`src/rtl/pixel_unpacker_if.sv`:
```
// Byte-stream input and frame-buffer write side of pixel_unpacker.
// The slave modport is the unpacker; the master modport is whatever feeds it.
interface pixel_unpacker_if #(
   parameter int ADDR_W = 15
);
   logic [7:0]        data_in;
   logic              data_valid;
   logic              image_start;
   logic              image_end;
   logic              wr_en;
   logic [ADDR_W-1:0] wr_addr;
   logic [1:0]        wr_data;
   logic              chunk_done;
   logic              image_complete;
   logic              busy;
   logic              overflow_err;
   logic              length_err;

   modport master (
      output data_in, data_valid, image_start, image_end,
      input  wr_en, wr_addr, wr_data, chunk_done, image_complete, busy,
             overflow_err, length_err
   );

   modport slave (
      input  data_in, data_valid, image_start, image_end,
      output wr_en, wr_addr, wr_data, chunk_done, image_complete, busy,
             overflow_err, length_err
   );
endinterface

```
`src/rtl/pixel_unpacker.sv`:
```
// Buffers received bytes in a small FIFO and unpacks each into four 2-bit
// palette writes with a linear frame-buffer address; tracks chunks and errors.
module pixel_unpacker #(
   parameter int ADDR_W      = 15,
   parameter int PIXELS      = 32768,
   parameter int CHUNK_BYTES = 256,
   parameter int FIFO_DEPTH  = 4
) (
   input logic             clk,
   input logic             reset,
   pixel_unpacker_if.slave bus
);
   localparam int PTR_W = $clog2(FIFO_DEPTH);
   localparam int CNT_W = PTR_W + 1;
   localparam int BC_W  = $clog2(CHUNK_BYTES + 1);

   typedef enum logic [1:0] {IDLE, RECEIVE, DRAIN, DONE} state_t;
   state_t state_q, state_d;

   logic [7:0]        mem [FIFO_DEPTH];
   logic [PTR_W-1:0]  wptr, rptr;
   logic [CNT_W-1:0]  count;
   logic              fifo_empty, fifo_full, push_req, push, pop;

   logic              active;
   logic [1:0]        phase;
   logic [7:0]        shreg;
   logic [1:0]        issue_bits;
   logic              issue, pixel_ok;
   logic [ADDR_W:0]   pix_cnt;
   logic [BC_W-1:0]   byte_cnt;
   logic [ADDR_W-1:0] addr_q;
   logic              wr_en_p1, chunk_p1, ovf_q, len_q;
   logic [1:0]        wr_data_p1;

   assign fifo_empty = (count == '0);
   assign fifo_full  = (count == CNT_W'(FIFO_DEPTH));
   assign push_req   = bus.data_valid && (state_q == RECEIVE) && !bus.image_start;
   assign pop        = !active && !fifo_empty && !bus.image_start;
   // A full FIFO still accepts a byte when the head leaves in the same cycle.
   assign push       = push_req && (!fifo_full || pop);
   assign issue      = pop || active;
   assign pixel_ok   = (pix_cnt < (ADDR_W+1)'(PIXELS));

   always_comb begin
      issue_bits = mem[rptr][7:6];
      if (active) begin
         case (phase)
            2'd1:    issue_bits = shreg[5:4];
            2'd2:    issue_bits = shreg[3:2];
            default: issue_bits = shreg[1:0];
         endcase
      end
   end

   always_comb begin
      state_d = state_q;
      if (bus.image_start) begin
         state_d = RECEIVE;
      end else begin
         case (state_q)
            RECEIVE: if (bus.image_end) state_d = DRAIN;
            DRAIN:   if (fifo_empty && !active) state_d = DONE;
            default: state_d = state_q;
         endcase
      end
   end

   always_ff @(posedge clk) begin
      if (reset) state_q <= IDLE;
      else       state_q <= state_d;
   end

   always_ff @(posedge clk) begin
      if (push) mem[wptr] <= bus.data_in;
   end

   // Stage p1: one write issued per cycle, popped byte's first write in the pop cycle.
   always_ff @(posedge clk) begin
      if (reset || bus.image_start) begin
         wptr       <= '0;
         rptr       <= '0;
         count      <= '0;
         active     <= 1'b0;
         phase      <= '0;
         pix_cnt    <= '0;
         byte_cnt   <= '0;
         addr_q     <= '0;
         wr_en_p1   <= 1'b0;
         chunk_p1   <= 1'b0;
         ovf_q      <= 1'b0;
         len_q      <= 1'b0;
         if (reset) wr_data_p1 <= '0;
      end else begin
         if (push) wptr <= wptr + 1'b1;
         if (pop)  rptr <= rptr + 1'b1;
         count <= count + CNT_W'(push) - CNT_W'(pop);
         if (push_req && !push) ovf_q <= 1'b1;

         wr_en_p1 <= 1'b0;
         chunk_p1 <= 1'b0;
         if (wr_en_p1 && addr_q != ADDR_W'(PIXELS - 1)) addr_q <= addr_q + 1'b1;

         if (issue) begin
            if (pixel_ok) begin
               wr_en_p1   <= 1'b1;
               wr_data_p1 <= issue_bits;
               pix_cnt    <= pix_cnt + 1'b1;
            end else begin
               len_q <= 1'b1;
            end
            if (pop) begin
               shreg  <= mem[rptr];
               active <= 1'b1;
               phase  <= 2'd1;
            end else begin
               phase <= phase + 2'd1;
               if (phase == 2'd3) begin
                  active <= 1'b0;
                  if (byte_cnt == BC_W'(CHUNK_BYTES - 1)) begin
                     byte_cnt <= '0;
                     chunk_p1 <= 1'b1;
                  end else begin
                     byte_cnt <= byte_cnt + 1'b1;
                  end
               end
            end
         end

         if (state_q == DRAIN && state_d == DONE && pix_cnt != (ADDR_W+1)'(PIXELS))
            len_q <= 1'b1;
      end
   end

   assign bus.wr_en          = wr_en_p1;
   assign bus.wr_addr        = addr_q;
   assign bus.wr_data        = wr_data_p1;
   assign bus.chunk_done     = chunk_p1;
   assign bus.overflow_err   = ovf_q;
   assign bus.length_err     = len_q;
   assign bus.busy           = (state_q == RECEIVE) || (state_q == DRAIN);
   assign bus.image_complete = (state_q == DONE);
endmodule

```
`src/flat_wrapper.sv`:
```
// flat-port wrapper written by rule: the top's interface ports become plain ports
module pixel_unpacker_flat 
#(
   parameter int ADDR_W      = 15,
   parameter int PIXELS      = 32768,
   parameter int CHUNK_BYTES = 256,
   parameter int FIFO_DEPTH  = 4
)
  (clk, reset, bus_data_in, bus_data_valid, bus_image_start, bus_image_end, bus_wr_en, bus_wr_addr, bus_wr_data, bus_chunk_done, bus_image_complete, bus_busy, bus_overflow_err, bus_length_err);
  pixel_unpacker_if #(.ADDR_W(ADDR_W)) bus_i ();
  input logic clk;
  input logic reset;
  input wire logic [$bits(bus_i.data_in)-1:0] bus_data_in;
  input wire logic [$bits(bus_i.data_valid)-1:0] bus_data_valid;
  input wire logic [$bits(bus_i.image_start)-1:0] bus_image_start;
  input wire logic [$bits(bus_i.image_end)-1:0] bus_image_end;
  output wire logic [$bits(bus_i.wr_en)-1:0] bus_wr_en;
  output wire logic [$bits(bus_i.wr_addr)-1:0] bus_wr_addr;
  output wire logic [$bits(bus_i.wr_data)-1:0] bus_wr_data;
  output wire logic [$bits(bus_i.chunk_done)-1:0] bus_chunk_done;
  output wire logic [$bits(bus_i.image_complete)-1:0] bus_image_complete;
  output wire logic [$bits(bus_i.busy)-1:0] bus_busy;
  output wire logic [$bits(bus_i.overflow_err)-1:0] bus_overflow_err;
  output wire logic [$bits(bus_i.length_err)-1:0] bus_length_err;
  assign bus_i.data_in = bus_data_in;
  assign bus_i.data_valid = bus_data_valid;
  assign bus_i.image_start = bus_image_start;
  assign bus_i.image_end = bus_image_end;
  assign bus_wr_en = bus_i.wr_en;
  assign bus_wr_addr = bus_i.wr_addr;
  assign bus_wr_data = bus_i.wr_data;
  assign bus_chunk_done = bus_i.chunk_done;
  assign bus_image_complete = bus_i.image_complete;
  assign bus_busy = bus_i.busy;
  assign bus_overflow_err = bus_i.overflow_err;
  assign bus_length_err = bus_i.length_err;
  pixel_unpacker #(.ADDR_W(ADDR_W), .PIXELS(PIXELS), .CHUNK_BYTES(CHUNK_BYTES), .FIFO_DEPTH(FIFO_DEPTH)) u_core (.clk(clk), .reset(reset), .bus(bus_i));
endmodule
```
`config.mk`:
```
export PLATFORM = ihp-sg13g2
export DESIGN_NAME = pixel_unpacker_flat
export DESIGN_NICKNAME = d
export VERILOG_FILES = /design/src/rtl/pixel_unpacker_if.sv /design/src/rtl/pixel_unpacker.sv /design/src/flat_wrapper.sv
export SDC_FILE = /design/constraint.sdc
export NUM_CORES = 1
export LEC_CHECK = 0
export CAP_MARGIN = 5
export CORE_ASPECT_RATIO = 0.7
export CORE_MARGIN = 20
export CORE_UTILIZATION = 35
export CTS_CLUSTER_DIAMETER = 40
export CTS_CLUSTER_SIZE = 7
export DETAILED_ROUTE_END_ITERATION = 12
export DONT_BUFFER_PORTS = 1
export MAX_ROUTING_LAYER = Metal4
export PLACE_DENSITY = 0.61
export SYNTH_ARGS = -nofsm -noshare
export SYNTH_HDL_FRONTEND = slang
export SYNTH_SLANG_ARGS = --single-unit
export TNS_END_PERCENT = 5
```
`constraint.sdc`:
```
create_clock -name clk -period 1.8 [get_ports clk]
set_clock_uncertainty 0.05 [all_clocks]
set_input_delay 0.54 -clock clk [delete_from_list [all_inputs] [get_ports clk]]
set_output_delay 0.54 -clock clk [all_outputs]
set_load 0.01 [all_outputs]
```
==> key figures, run 1 <==
Critical path
  – Critical path startpoint category: flop
  – FF-to-FF End: u_core.pix_cnt[10]
  – CP max FO: 8
  – CP Class: reg -> reg
  – Cells along the critical path: and2_1, nand3_1, nor4_1, mux2_1
  – Reg2reg start: u_core.pix_cnt[4]
  – Worst path buffer plus inverter count: 0
  – R2R setup slack: 0.41 ns
  – Critical path data arrival time: 1.51 ns
  – Data required time at the worst endpoint: 1.92 ns
  – Slowest stage cell on the critical path: nor4_1
  – Slowest Stage Delay on Critical Path: 0.32 ns
  – Reg2Reg Depth: 4
  – CP endpoint kind: flop
  – Crit-path leading delay family: simple AND/OR/NAND/NOR gates

Timing
  – Slew at the pin closest to its max-slew limit: 0.3627 ns
  – Worst hold slack: 0.2052 ns
  – Setup violations, final: 0
  – Max-fanout violation count: 1
  – Fin crit period: 1.394 ns
  – Final TNS setup: 0 ns
  – Relative slew slack: 85.53%
  – Slew Limit Fails: 0
  – RSZ-0062 raised after global routing: no
  – Final Hold Viols: 0
  – Fmax: 0.7172 GHz
  – Crit share post-route: 77.46%

Detailed routing
  – First drt pass iteration count: 4
  – WL/cell: 23.95 um
  – Antenna-violating nets left: 0
  – DR iter-0 viols: 129
  – DRC violations left: 0
  – Vias: 3374
  – Drt total wl: 13940 um
  – Via density: 5.797

Place
  – DP Area: 9567 um2
  – Post-DP HPWL: 10660 um
  – GP Congestion: 0.5905
  – Buffers on Ports: 0

Logic synthesis
  – Primary FF master, synth: dfrbpq_1
  – Register area share after synthesis: 52.79%
  – Dominant cell type by area after synthesis: dfrbpq_1
  – Syn avg cell area: 19.64 um2
  – Synth area leaders: dfrbpq_1 53%, mux2_1 10%, nor2_1 3.8%, mux4_1 3.4%, o21ai_1 2.5%
  – Post-synthesis compound-gate area fraction: 5.567%
  – Simple-Gate Fraction of Synth Area: 20.03%
  – Synth Warn #: 1
  – Share of the synthesized area in the top cell type: 52.79%
  – Post-synthesis cell count: 463
  – Post-synthesis xor/xnor area fraction: 2.554%
  – Post-synthesis cell area: 9094 um2
  – Largest family of logic cells by synthesized area: simple AND/OR/NAND/NOR gates
  – Mux cell area share after synthesis: 13.33%
  – #FFs+latches synth: 98
  – Synth cell types: 34

Die
  – CORE AREA: 24740 um2
  – Tap cells: 0
  – Starting Density: 36.76%
  – Boundary Pins: 36
  – Rows: 34
  – Die area: 40680 um2
  – Die Y: 174.9 um
  – Die X-Extent: 232.7 um

Power
  – IR drop worst, VDD: 6392 uV
  – Int Pwr: 4480 uW
  – NetSw: 770.4 uW
  – Clock power frac: 38.4%
  – Pwr dens: 505.3 nW/um2
  – Comb pwr share: 3.3%
  – Sequential Power Share: 58.3%
  – Pleak: 0.9482 uW
  – Net Sw Frac: 14.67%

Cells and area
  – Ant diodes: 0
  – P&R area growth vs syn: 14.29%
  – Share of post-route cells with drive strength above 1: 5.842%
  – Commonest non-fill, non-tap cells in the layout: 98 x dfrbpq_1, 98 x tiehi, 50 x mux2_1
  – Post-Layout Inst Area: 10390 um2
  – Layout net count: 583

Global route
  – Global-route wire length before repair: 23210 um
  – Largest net degree at the start of global routing: 17
  – Initial antenna violation count: 0
  – All-Layer GR Usage: 6.711%
  – Remaining Overflow, GRT: 0
  – Vias in the first global route: 3663

Clock network
  – Post_cts resized: 0
  – TritonCTS clock tree: built
  – Clock transition at the registers of the reported paths: 0.03 ns
  – Worst-case clock buffer depth: 2
  – Setup bufs post-CTS: 0
  – Cts hold-fix bufs: 0
  – Total CTS buffers: 17
  – CTS sink cnt: 98
  – CTS Root Cell: buf_8
  – Worst-Skew Late Latency: 0.30 ns
  – CTS HTree Levels: 4

Run status
  – Failing checks: fanout limit
  – Status: complete, but fails checks

Worst hold path
  – Hold wc startpoint: u_core.byte_cnt[8]
  – Worst Hold Class: reg -> reg
  – Cells on Worst Hold Path: 1
  – Hold Path End: u_core.bus.chunk_done

Run
  – Max cap viols: 0
metal layers:
metal | vias up | wire length [um] | GRT usage, %
Metal3 | 34 | 6502 | 8.276
Metal5 | - | 0 | -
Metal2 | 1486 | 7293 | 11.41
Metal4 | 0 | 144 | 0
Metal1 | 1854 | - | -
through the flow:
step           utilization [%]  setup WS, ns  total power (uW)  instances
2_1_floorplan                -        0.2654              3229        560
3_5_place_dp             38.68        0.1801              3260        551
3_3_place_gp             38.68        0.2073              3256        551
5_1_grt                  42.01        0.2553              5409        582
4_1_cts                  42.01        0.4350              5289        582
6_report                 42.01        0.4057              5251        582
cell type report:
class | count | area [um2]
multi-input combinational | 313 | 3772
sequential | 98 | 4801
fill | 1474 | 14340
inverter | 17 | 92.53
clock buffer | 17 | 749.3
tie | 98 | 711.2
timing repair buffer | 25 | 190.5
clock inverter | 14 | 76.20
registers in the layout, indices dropped and copies added, names as in the netlist, named ones only:
name / count
u_core.count: 3
u_core.active: 1
u_core.byte_cnt: 9
u_core.state_q: 2
u_core.phase: 2
u_core.bus.length_err: 1
u_core.bus.wr_en: 1
u_core.bus.wr_addr: 15
u_core.bus.overflow_err: 1
u_core.bus.wr_data: 2
u_core.pix_cnt: 16
u_core.rptr: 2
u_core.bus.chunk_done: 1
u_core.mem: 32
u_core.shreg: 6
u_core.wptr: 2
worst max-delay path by stage:
stage	startpoint	to	slack, ns	cells after the start
floorplan	bus_image_start	u_core.pix_cnt[10]	0.27	6
global placement	bus_image_start	u_core.pix_cnt[9]	0.21	5
detailed placement	bus_image_start	u_core.pix_cnt[9]	0.18	5
CTS	u_core.pix_cnt[4]	u_core.pix_cnt[10]	0.44	4
global route	u_core.pix_cnt[4]	u_core.pix_cnt[10]	0.26	4
finish	u_core.pix_cnt[4]	u_core.pix_cnt[10]	0.41	4
synthesized netlist by cell type, types with 5 or more instances:
cell type  number
buf_1          15
nand2b_1        5
buf_8           6
o21ai_1        25
mux4_1          8
nand3_1        13
dfrbpq_1       98
mux2_1         50
nor3_1         20
nor2b_1         5
or3_1           7
inv_1          17
nand4_1        15
a21oi_1        23
and2_1         13
nor3_2          5
xnor2_1        12
or4_1           6
nor2_1         48
nand2_1        17
nor4_2          5
buf_2           9
nor4_1         11
power by group through the flow:
stage	combinational, uW	sequential, uW	clock (uW)
floorplan	150	3080	0
global placement	166	3090	0
detailed placement	169	3090	0
CTS	170	3060	2060
global route	193	3070	2150
finish	172	3060	2020
logic make-up (layout without fill, tap and decap cells):
family                    after synthesis  in the layout
xor gates and xnor gates               16             16
and+or+nand+nor                       186            186
muxes                                  58             58
AOI/OAI and AO/OA                      53             53
other                                   1             98
DFF                                    98             98
buffers and inverters                  51             73
No activity file was read; power rests on OpenSTA's default activity.
==> run 2: changes to the inputs <==
--- a/config.mk
+++ b/config.mk
@@ -5,6 +5,7 @@
 export SDC_FILE = /design/constraint.sdc
 export NUM_CORES = 1
 export LEC_CHECK = 0
+export ABC_AREA = 1
 export CAP_MARGIN = 5
 export CORE_ASPECT_RATIO = 0.7
 export CORE_MARGIN = 20
@@ -14,7 +15,7 @@
 export DETAILED_ROUTE_END_ITERATION = 12
 export DONT_BUFFER_PORTS = 1
 export MAX_ROUTING_LAYER = Metal4
-export PLACE_DENSITY = 0.61
+export PLACE_DENSITY = 0.64
 export SYNTH_ARGS = -nofsm -noshare
 export SYNTH_HDL_FRONTEND = slang
 export SYNTH_SLANG_ARGS = --single-unit
==> constraint.sdc (replaced) <==
create_clock -name clk -period 1.25 [get_ports clk]
set_clock_uncertainty 0.05 [all_clocks]
set_input_delay 0.375 -clock clk [delete_from_list [all_inputs] [get_ports clk]]
set_output_delay 0.375 -clock clk [all_outputs]
set_load 0.01 [all_outputs]
==> run 2 against run 1 <==
Against the previous run:
- the flow finishes with violations (fanout limit, setup timing)
- highest routed layer unchanged
- routed wire length up 4.3%
- largest power group unchanged
- first-iteration DRC count up 28%
- critical path type unchanged
- clock power is 44% higher
- final area rose by 2.9%
- count of clock-buffer cells in the layout is the same
==> key figures, run 2 <==
Run status
  – Status: complete, but fails checks
  – Failing checks: fanout limit, setup timing

Cells and area
  – P&R area growth vs syn: 29.13%
  – Ant diodes: 0
  – Post-Layout Inst Area: 10690 um2
  – Commonest non-fill, non-tap cell in the layout: tiehi
  – Top reg by flops: u_core.mem
  – Commonest non-fill, non-tap cells in the layout: 98 x tiehi, 90 x dfrbpq_1, 90 x buf_1
  – Final Util: 46.74%
  – Max reg flops: 32
  – Fillers: 1382
  – Layout net count: 732
  – Share of post-route cells with drive strength above 1: 13.54%

Critical path
  – Cells along the critical path: nand2_2, nor2_2, nand3_1, nor3_2, nand4_1, nor3_2, nand3_1, nand2_1, nand2_1, nor2b_2
  – Data required time at the worst endpoint: 1.37 ns
  – Worst path buffer plus inverter count: 0
  – Reg2reg start: u_core.pix_cnt[0]
  – CP endpoint kind: flop
  – Crit-path leading delay family: simple AND/OR/NAND/NOR gates
  – Slowest Stage Delay on Critical Path: 0.19 ns
  – Slowest stage cell on the critical path: dfrbpq_2
  – Critical path startpoint category: flop
  – CP max FO: 4
  – CP Class: reg -> reg
  – Critical path launch point: u_core.pix_cnt[0]
  – Critical path data arrival time: 1.51 ns

Power
  – Pleak: 0.8082 uW
  – IR drop worst, VDD: 10110 uV
  – Tot Pwr: 7766 uW
  – Pwr dens: 726.4 nW/um2

Logic synthesis
  – Dominant cell type by area after synthesis: dfrbpq_1
  – Cell with the most instances after synthesis: dfrbpq_1
  – Synth Warn #: 1
  – Synth cell types: 28
  – Post-synthesis cell count: 510
  – Post-synthesis cell area: 8279 um2
  – Synth top cells by count: 98 x dfrbpq_1, 67 x o21ai_1, 64 x nor2_1, 61 x nand2_1, 59 x inv_1
  – Register area share after synthesis: 57.99%
  – Share of the synthesized area in the top cell type: 57.99%
  – Primary FF master, synth: dfrbpq_1
  – Synth area leaders: dfrbpq_1 58%, o21ai_1 7.3%, nor2_1 5.6%, nand2_1 5.3%, nor3_1 4.5%
  – Syn avg cell area: 16.23 um2
  – #FFs+latches synth: 98

Global route
  – Largest net degree at the start of global routing: 17
  – Remaining Overflow, GRT: 0
  – All-Layer GR Usage: 7.425%
  – Global-route wire length before repair: 23520 um
  – Initial antenna violation count: 0
  – Vias in the first global route: 3861

Place
  – Buffers on Ports: 0
  – DP Area: 9620 um2
  – GP Congestion: 0.6254
  – Post-DP HPWL: 11270 um

Timing
  – Crit share post-route: 111.1%
  – Slew at the pin closest to its max-slew limit: 0.2170 ns
  – Max-fanout violation count: 1
  – Fin crit period: 1.389 ns
  – Fmax: 0.7200 GHz
  – Setup violations, final: 10
  – Final TNS setup: -0.6136 ns
  – Slew Limit Fails: 0
  – Relative slew slack: 91.35%
  – Worst setup margin: -0.1390 ns
  – Final Hold Viols: 0
  – RSZ-0062 raised after global routing: yes
  – Worst hold slack: 0.1485 ns

Detailed routing
  – DRC violations left: 0
  – Drt total wl: 14540 um
  – WL/cell: 19.89 um
  – Via density: 5.092
  – DR iter-0 viols: 165
  – Routed Metal3 length: 6719 um
  – Vias: 3722
  – First drt pass iteration count: 4
  – WL Metal2: 7531 um
  – Antenna-violating nets left: 0
  – Metal4 routed WL: 285 um

Run
  – Max cap viols: 0

Die
  – Boundary Pins: 36
  – CORE AREA: 22870 um2
  – Starting Density: 36.20%
  – Die area: 37750 um2
  – Rows: 33
  – Die X-Extent: 223.8 um
  – Tap cells: 0
  – Die Y: 168.7 um

Clock network
  – Worst-case clock buffer depth: 2
  – CTS Root Cell: buf_8
  – TritonCTS clock tree: built
  – Total CTS buffers: 17
  – CTS sink cnt: 98
  – Clock transition at the registers of the reported paths: 0.03 ns
  – CTS HTree Levels: 4
  – Worst-Skew Late Latency: 0.30 ns

Worst hold path
  – Hold wc startpoint: bus_image_end
  – Worst Hold Class: in -> reg
run 2: cell types whose count changed after synthesis, moves of 8 or more:
cell / before / now
mux2_1: 50 / 5
nand2_1: 17 / 61
inv_1: 17 / 59
o21ai_1: 25 / 67
nor3_1: 20 / 41
nor2_1: 48 / 64
xnor2_1: 12 / 3
mux4_1: 8 / 0
run 2: per-layer routing:
| metal | track usage [%] | share of wire [%] | up-vias |
|---|---|---|---|
| Metal1 | - | - | 2087 |
| Metal2 | 12.73 | 52 | 1584 |
| Metal3 | 9.035 | 46 | 51 |
| Metal4 | 0 | 2.0 | 0 |
| Metal5 | - | 0 | - |
run 2: through the flow:
step                      cells  setup slack [ns]
final                       731           -0.1390
after global routing        731           -0.2671
after CTS                   731          -0.08804
after detailed placement    689           -0.1306
after global placement      689          -0.09239
after floorplan             607          -0.07757
run 2: worst reg2reg max path, delay by kind of cell (launching register included):
| family | cells | stage delay [ns] |
|---|---|---|
| and+or+nand+nor | 10 | 1.04 |
| DFF | 1 | 0.19 |
run 2: final timing paths:
check | cells after the start | slack [ns] | end
max | 10 | -0.14 | u_core.pix_cnt[14]
min | 2 | 0.15 | u_core.state_q[1]
max reg2reg | 10 | -0.14 | u_core.pix_cnt[14]
min reg2reg | 1 | 0.20 | u_core.bus.chunk_done
run 2: area by class of cell:
type | count | area [um2] | share of cell area [%]
Clock buffer | 17 | 749.3 | 7.010
Timing Repair Buffer | 110 | 870.9 | 8.147
Inverter | 62 | 364.7 | 3.411
Multi-Input combinational cell | 332 | 3103 | 29.02
Sequential cell | 98 | 4815 | 45.04
Clock inverter | 14 | 76.20 | 0.7128
Tie cell | 98 | 711.2 | 6.653
run 2: cell families (layout without fill, tap and decap cells):
kind of cell              Yosys count  count (layout)  synth area share, %
xor gates and xnor gates            6               6                1.052
AOI/OAI and AO/OA                  90              90                9.971
buffers and inverters              79             203                6.027
DFF                                98              98                57.99
and+or+nand+nor                   231             231                23.78
other                               1              98              0.08766
muxes                               5               5                1.096
run 2: where the power goes:
part | total [uW] | switching (uW) | internal, uW
combinational | 320 | 187 | 133
sequential | 4540 | 60.3 | 4480
clock | 2910 | 957 | 1950
run 2: repair_timing:
action | in CTS | in global routing
gates resized for setup | 16 | 28
endpoints found under the setup margin | 45 | 74
hold buffers | 0 | 0
pin swaps | 12 | 10
setup buffers | 11 | 0
==> run 3: changes to the inputs <==
--- a/config.mk
+++ b/config.mk
@@ -7,7 +7,6 @@
 export LEC_CHECK = 0
 export ABC_AREA = 1
 export CAP_MARGIN = 5
-export CORE_ASPECT_RATIO = 0.7
 export CORE_MARGIN = 20
 export CORE_UTILIZATION = 35
 export CTS_CLUSTER_DIAMETER = 40
@@ -15,7 +14,7 @@
 export DETAILED_ROUTE_END_ITERATION = 12
 export DONT_BUFFER_PORTS = 1
 export MAX_ROUTING_LAYER = Metal4
-export PLACE_DENSITY = 0.64
+export PLACE_DENSITY = 0.62
 export SYNTH_ARGS = -nofsm -noshare
 export SYNTH_HDL_FRONTEND = slang
 export SYNTH_SLANG_ARGS = --single-unit
==> constraint.sdc (replaced) <==
create_clock -name clk -period 1.55 [get_ports clk]
set_clock_uncertainty 0.05 [all_clocks]
set_input_delay 0.465 -clock clk [delete_from_list [all_inputs] [get_ports clk]]
set_output_delay 0.465 -clock clk [all_outputs]
set_load 0.01 [all_outputs]
==> run 3 against run 2 <==
Against the previous run:
- the flow finishes with violations (fanout limit)
- final cell count down 9.7%
- first-iteration DRC count down 16%
- sequential share of layout area up 3.2 points
- clock power down 19%
- highest routed layer unchanged
- critical endpoint unchanged
- combinational power down 26%
- non-clock buffer count down 71
- fmax down 1.3%
- core utilization down 2.8 points
- power down 20%
==> key figures, run 3 (synthesis gave the netlist of run 2 again) <==
Cells and area
  – Commonest non-fill, non-tap cell in the layout: tiehi
  – P&R area growth vs syn: 20.21%
  – Commonest non-fill, non-tap cells in the layout: 98 x tiehi, 96 x dfrbpq_1, 73 x inv_1
  – Top reg by flops: u_core.mem
  – Layout net count: 661
  – Fillers: 1386
  – Ant diodes: 0
  – Max reg flops: 32
  – Final Util: 43.95%
  – Share of post-route cells with drive strength above 1: 7.121%

Place
  – GP Congestion: 0.5821
  – Buffers on Ports: 0
  – Post-DP HPWL: 10340 um

Clock network
  – CTS HTree Levels: 4
  – Clock transition at the registers of the reported paths: 0.03 ns
  – Total CTS buffers: 17
  – Worst-Skew Late Latency: 0.30 ns
  – CTS Root Cell: buf_8
  – TritonCTS clock tree: built
  – Worst-case clock buffer depth: 2
  – CTS sink cnt: 98
  – Cts hold-fix bufs: 0

Timing
  – Setup violations, final: 0
  – Max-fanout violation count: 1
  – Slew Limit Fails: 0
  – RSZ-0062 raised after global routing: yes
  – Worst hold slack: 0.2127 ns
  – Crit share post-route: 90.79%
  – Slew at the pin closest to its max-slew limit: 0.2375 ns
  – Fin crit period: 1.407 ns
  – Fmax: 0.7106 GHz
  – Relative slew slack: 90.53%
  – Final Hold Viols: 0

Run status
  – Failing checks: fanout limit
  – Status: complete, but fails checks

Global route
  – Vias in the first global route: 3630
  – Metal4 Resource Use GR: 0%
  – Initial antenna violation count: 0
  – Global-route wire length before repair: 21750 um
  – All-Layer GR Usage: 6.976%
  – Metal2 Use GR: 12.37%
  – Remaining Overflow, GRT: 0
  – GR Metal3 Demand/Resource: 8.210%
  – Largest net degree at the start of global routing: 17
  – Most used routing layer: Metal2

Power
  – Pwr dens: 627.8 nW/um2
  – Comb pwr share: 3.8%
  – Sequential Power Share: 58.6%
  – Net Sw Frac: 15.48%
  – Pleak: 0.8328 uW
  – NetSw: 967.1 uW
  – IR drop worst, VDD: 22130 uV
  – Int Pwr: 5280 uW
  – Clock power frac: 37.5%

Critical path
  – Cells along the critical path: nand2_2, nor2_2, nand3_1, nor3_2, nand4_1, nor3_2, nand4_1, nand2_1, nor2b_2
  – CP Class: reg -> reg
  – Critical path data arrival time: 1.54 ns
  – Crit-path leading delay family: simple AND/OR/NAND/NOR gates
  – Data required time at the worst endpoint: 1.68 ns
  – CP endpoint kind: flop
  – Slowest Stage Delay on Critical Path: 0.20 ns
  – Critical path startpoint category: flop
  – CP max FO: 5
  – Worst path buffer plus inverter count: 0
  – Slowest stage cell on the critical path: dfrbpq_2

Detailed routing
  – DR iter-0 viols: 138
  – Via density: 5.312
  – Vias: 3506
  – First drt pass iteration count: 4
  – Antenna-violating nets left: 0
  – DRC violations left: 0
  – WL/cell: 20.27 um
  – Drt total wl: 13380 um

Die
  – Die Y: 193.8 um
  – Boundary Pins: 36
  – Die X-Extent: 193.8 um
  – CORE AREA: 22640 um2
  – Die area: 37560 um2
  – Rows: 39
  – Starting Density: 36.56%
  – Tap cells: 0

Run
  – Max cap viols: 0

Worst hold path
  – Worst Hold Class: reg -> reg
[run 3: changes by cell type in the layout (fill, tap and decap cells not counted), moves of 2 or more]
cell      change
nand2_1      +10
buf_2        -12
nor3_1        +8
nor2_1        +6
buf_1        -55
dfrbpq_1      +6
nor2_2        -6
buf_4         -3
nor3_2        -8
inv_2         -2
dfrbpq_2      -6
nand2_2      -10
inv_1         +4
[run 3: path summary, 6_finish.rpt]
kind | startpoint | to | slack [ns] | cells past startpoint
max | u_core.pix_cnt[0] | u_core.pix_cnt[14] | 0.14 | 9
min | u_core.byte_cnt[8] | u_core.bus.chunk_done | 0.21 | 1
max reg2reg | u_core.pix_cnt[0] | u_core.pix_cnt[14] | 0.14 | 9
min reg2reg | u_core.byte_cnt[8] | u_core.bus.chunk_done | 0.21 | 1
[run 3: routing by layer]
layer	vias to the layer above	part of all wire (%)	wire length (um)
Metal5	-	0	0
Metal4	0	1.5	196
Metal3	37	44	5919
Metal2	1537	54	7262
Metal1	1932	-	-
[run 3: area by class of cell]
class	instances	area, um2	share of cell area [%]
Clock buffer	17	749.3	7.530
Clock inverter	14	76.20	0.7657
Inverter	62	342.9	3.446
Multi-Input combinational cell	332	2972	29.86
Sequential cell	98	4805	48.28
Tie cell	98	711.2	7.147
Timing Repair Buffer	39	295.7	2.972
[run 3: repair_timing]
action / CTS / global route
gates resized for setup: 0 / 2
setup buffers: 0 / 5
endpoints found under the setup margin: 0 / 3
[run 3: through the flow]
step / setup WS (ns) / cell area [um2] / cells / power (uW) / TNS, ns
after floorplan: 0.08878 / 8983 / 607 / 3863 / 0
after global placement: -0.02307 / 9087 / 624 / 3921 / -0.1304
after detailed placement: -0.01487 / 9087 / 624 / 3934 / -0.06127
after CTS: 0.1098 / 9912 / 655 / 6299 / 0
after global routing: -0.001583 / 9952 / 660 / 6442 / -0.001948
final: 0.1427 / 9952 / 660 / 6248 / 0
[run 3: power by group through the flow]
stage          sequential (uW)  combinational [uW]  clock, uW
5_1_grt                   3670                 273       2500
3_3_place_gp              3690                 229          0
4_1_cts                   3660                 237       2400
2_1_floorplan             3670                 188          0
6_report                  3660                 238       2350
3_5_place_dp              3700                 237          0
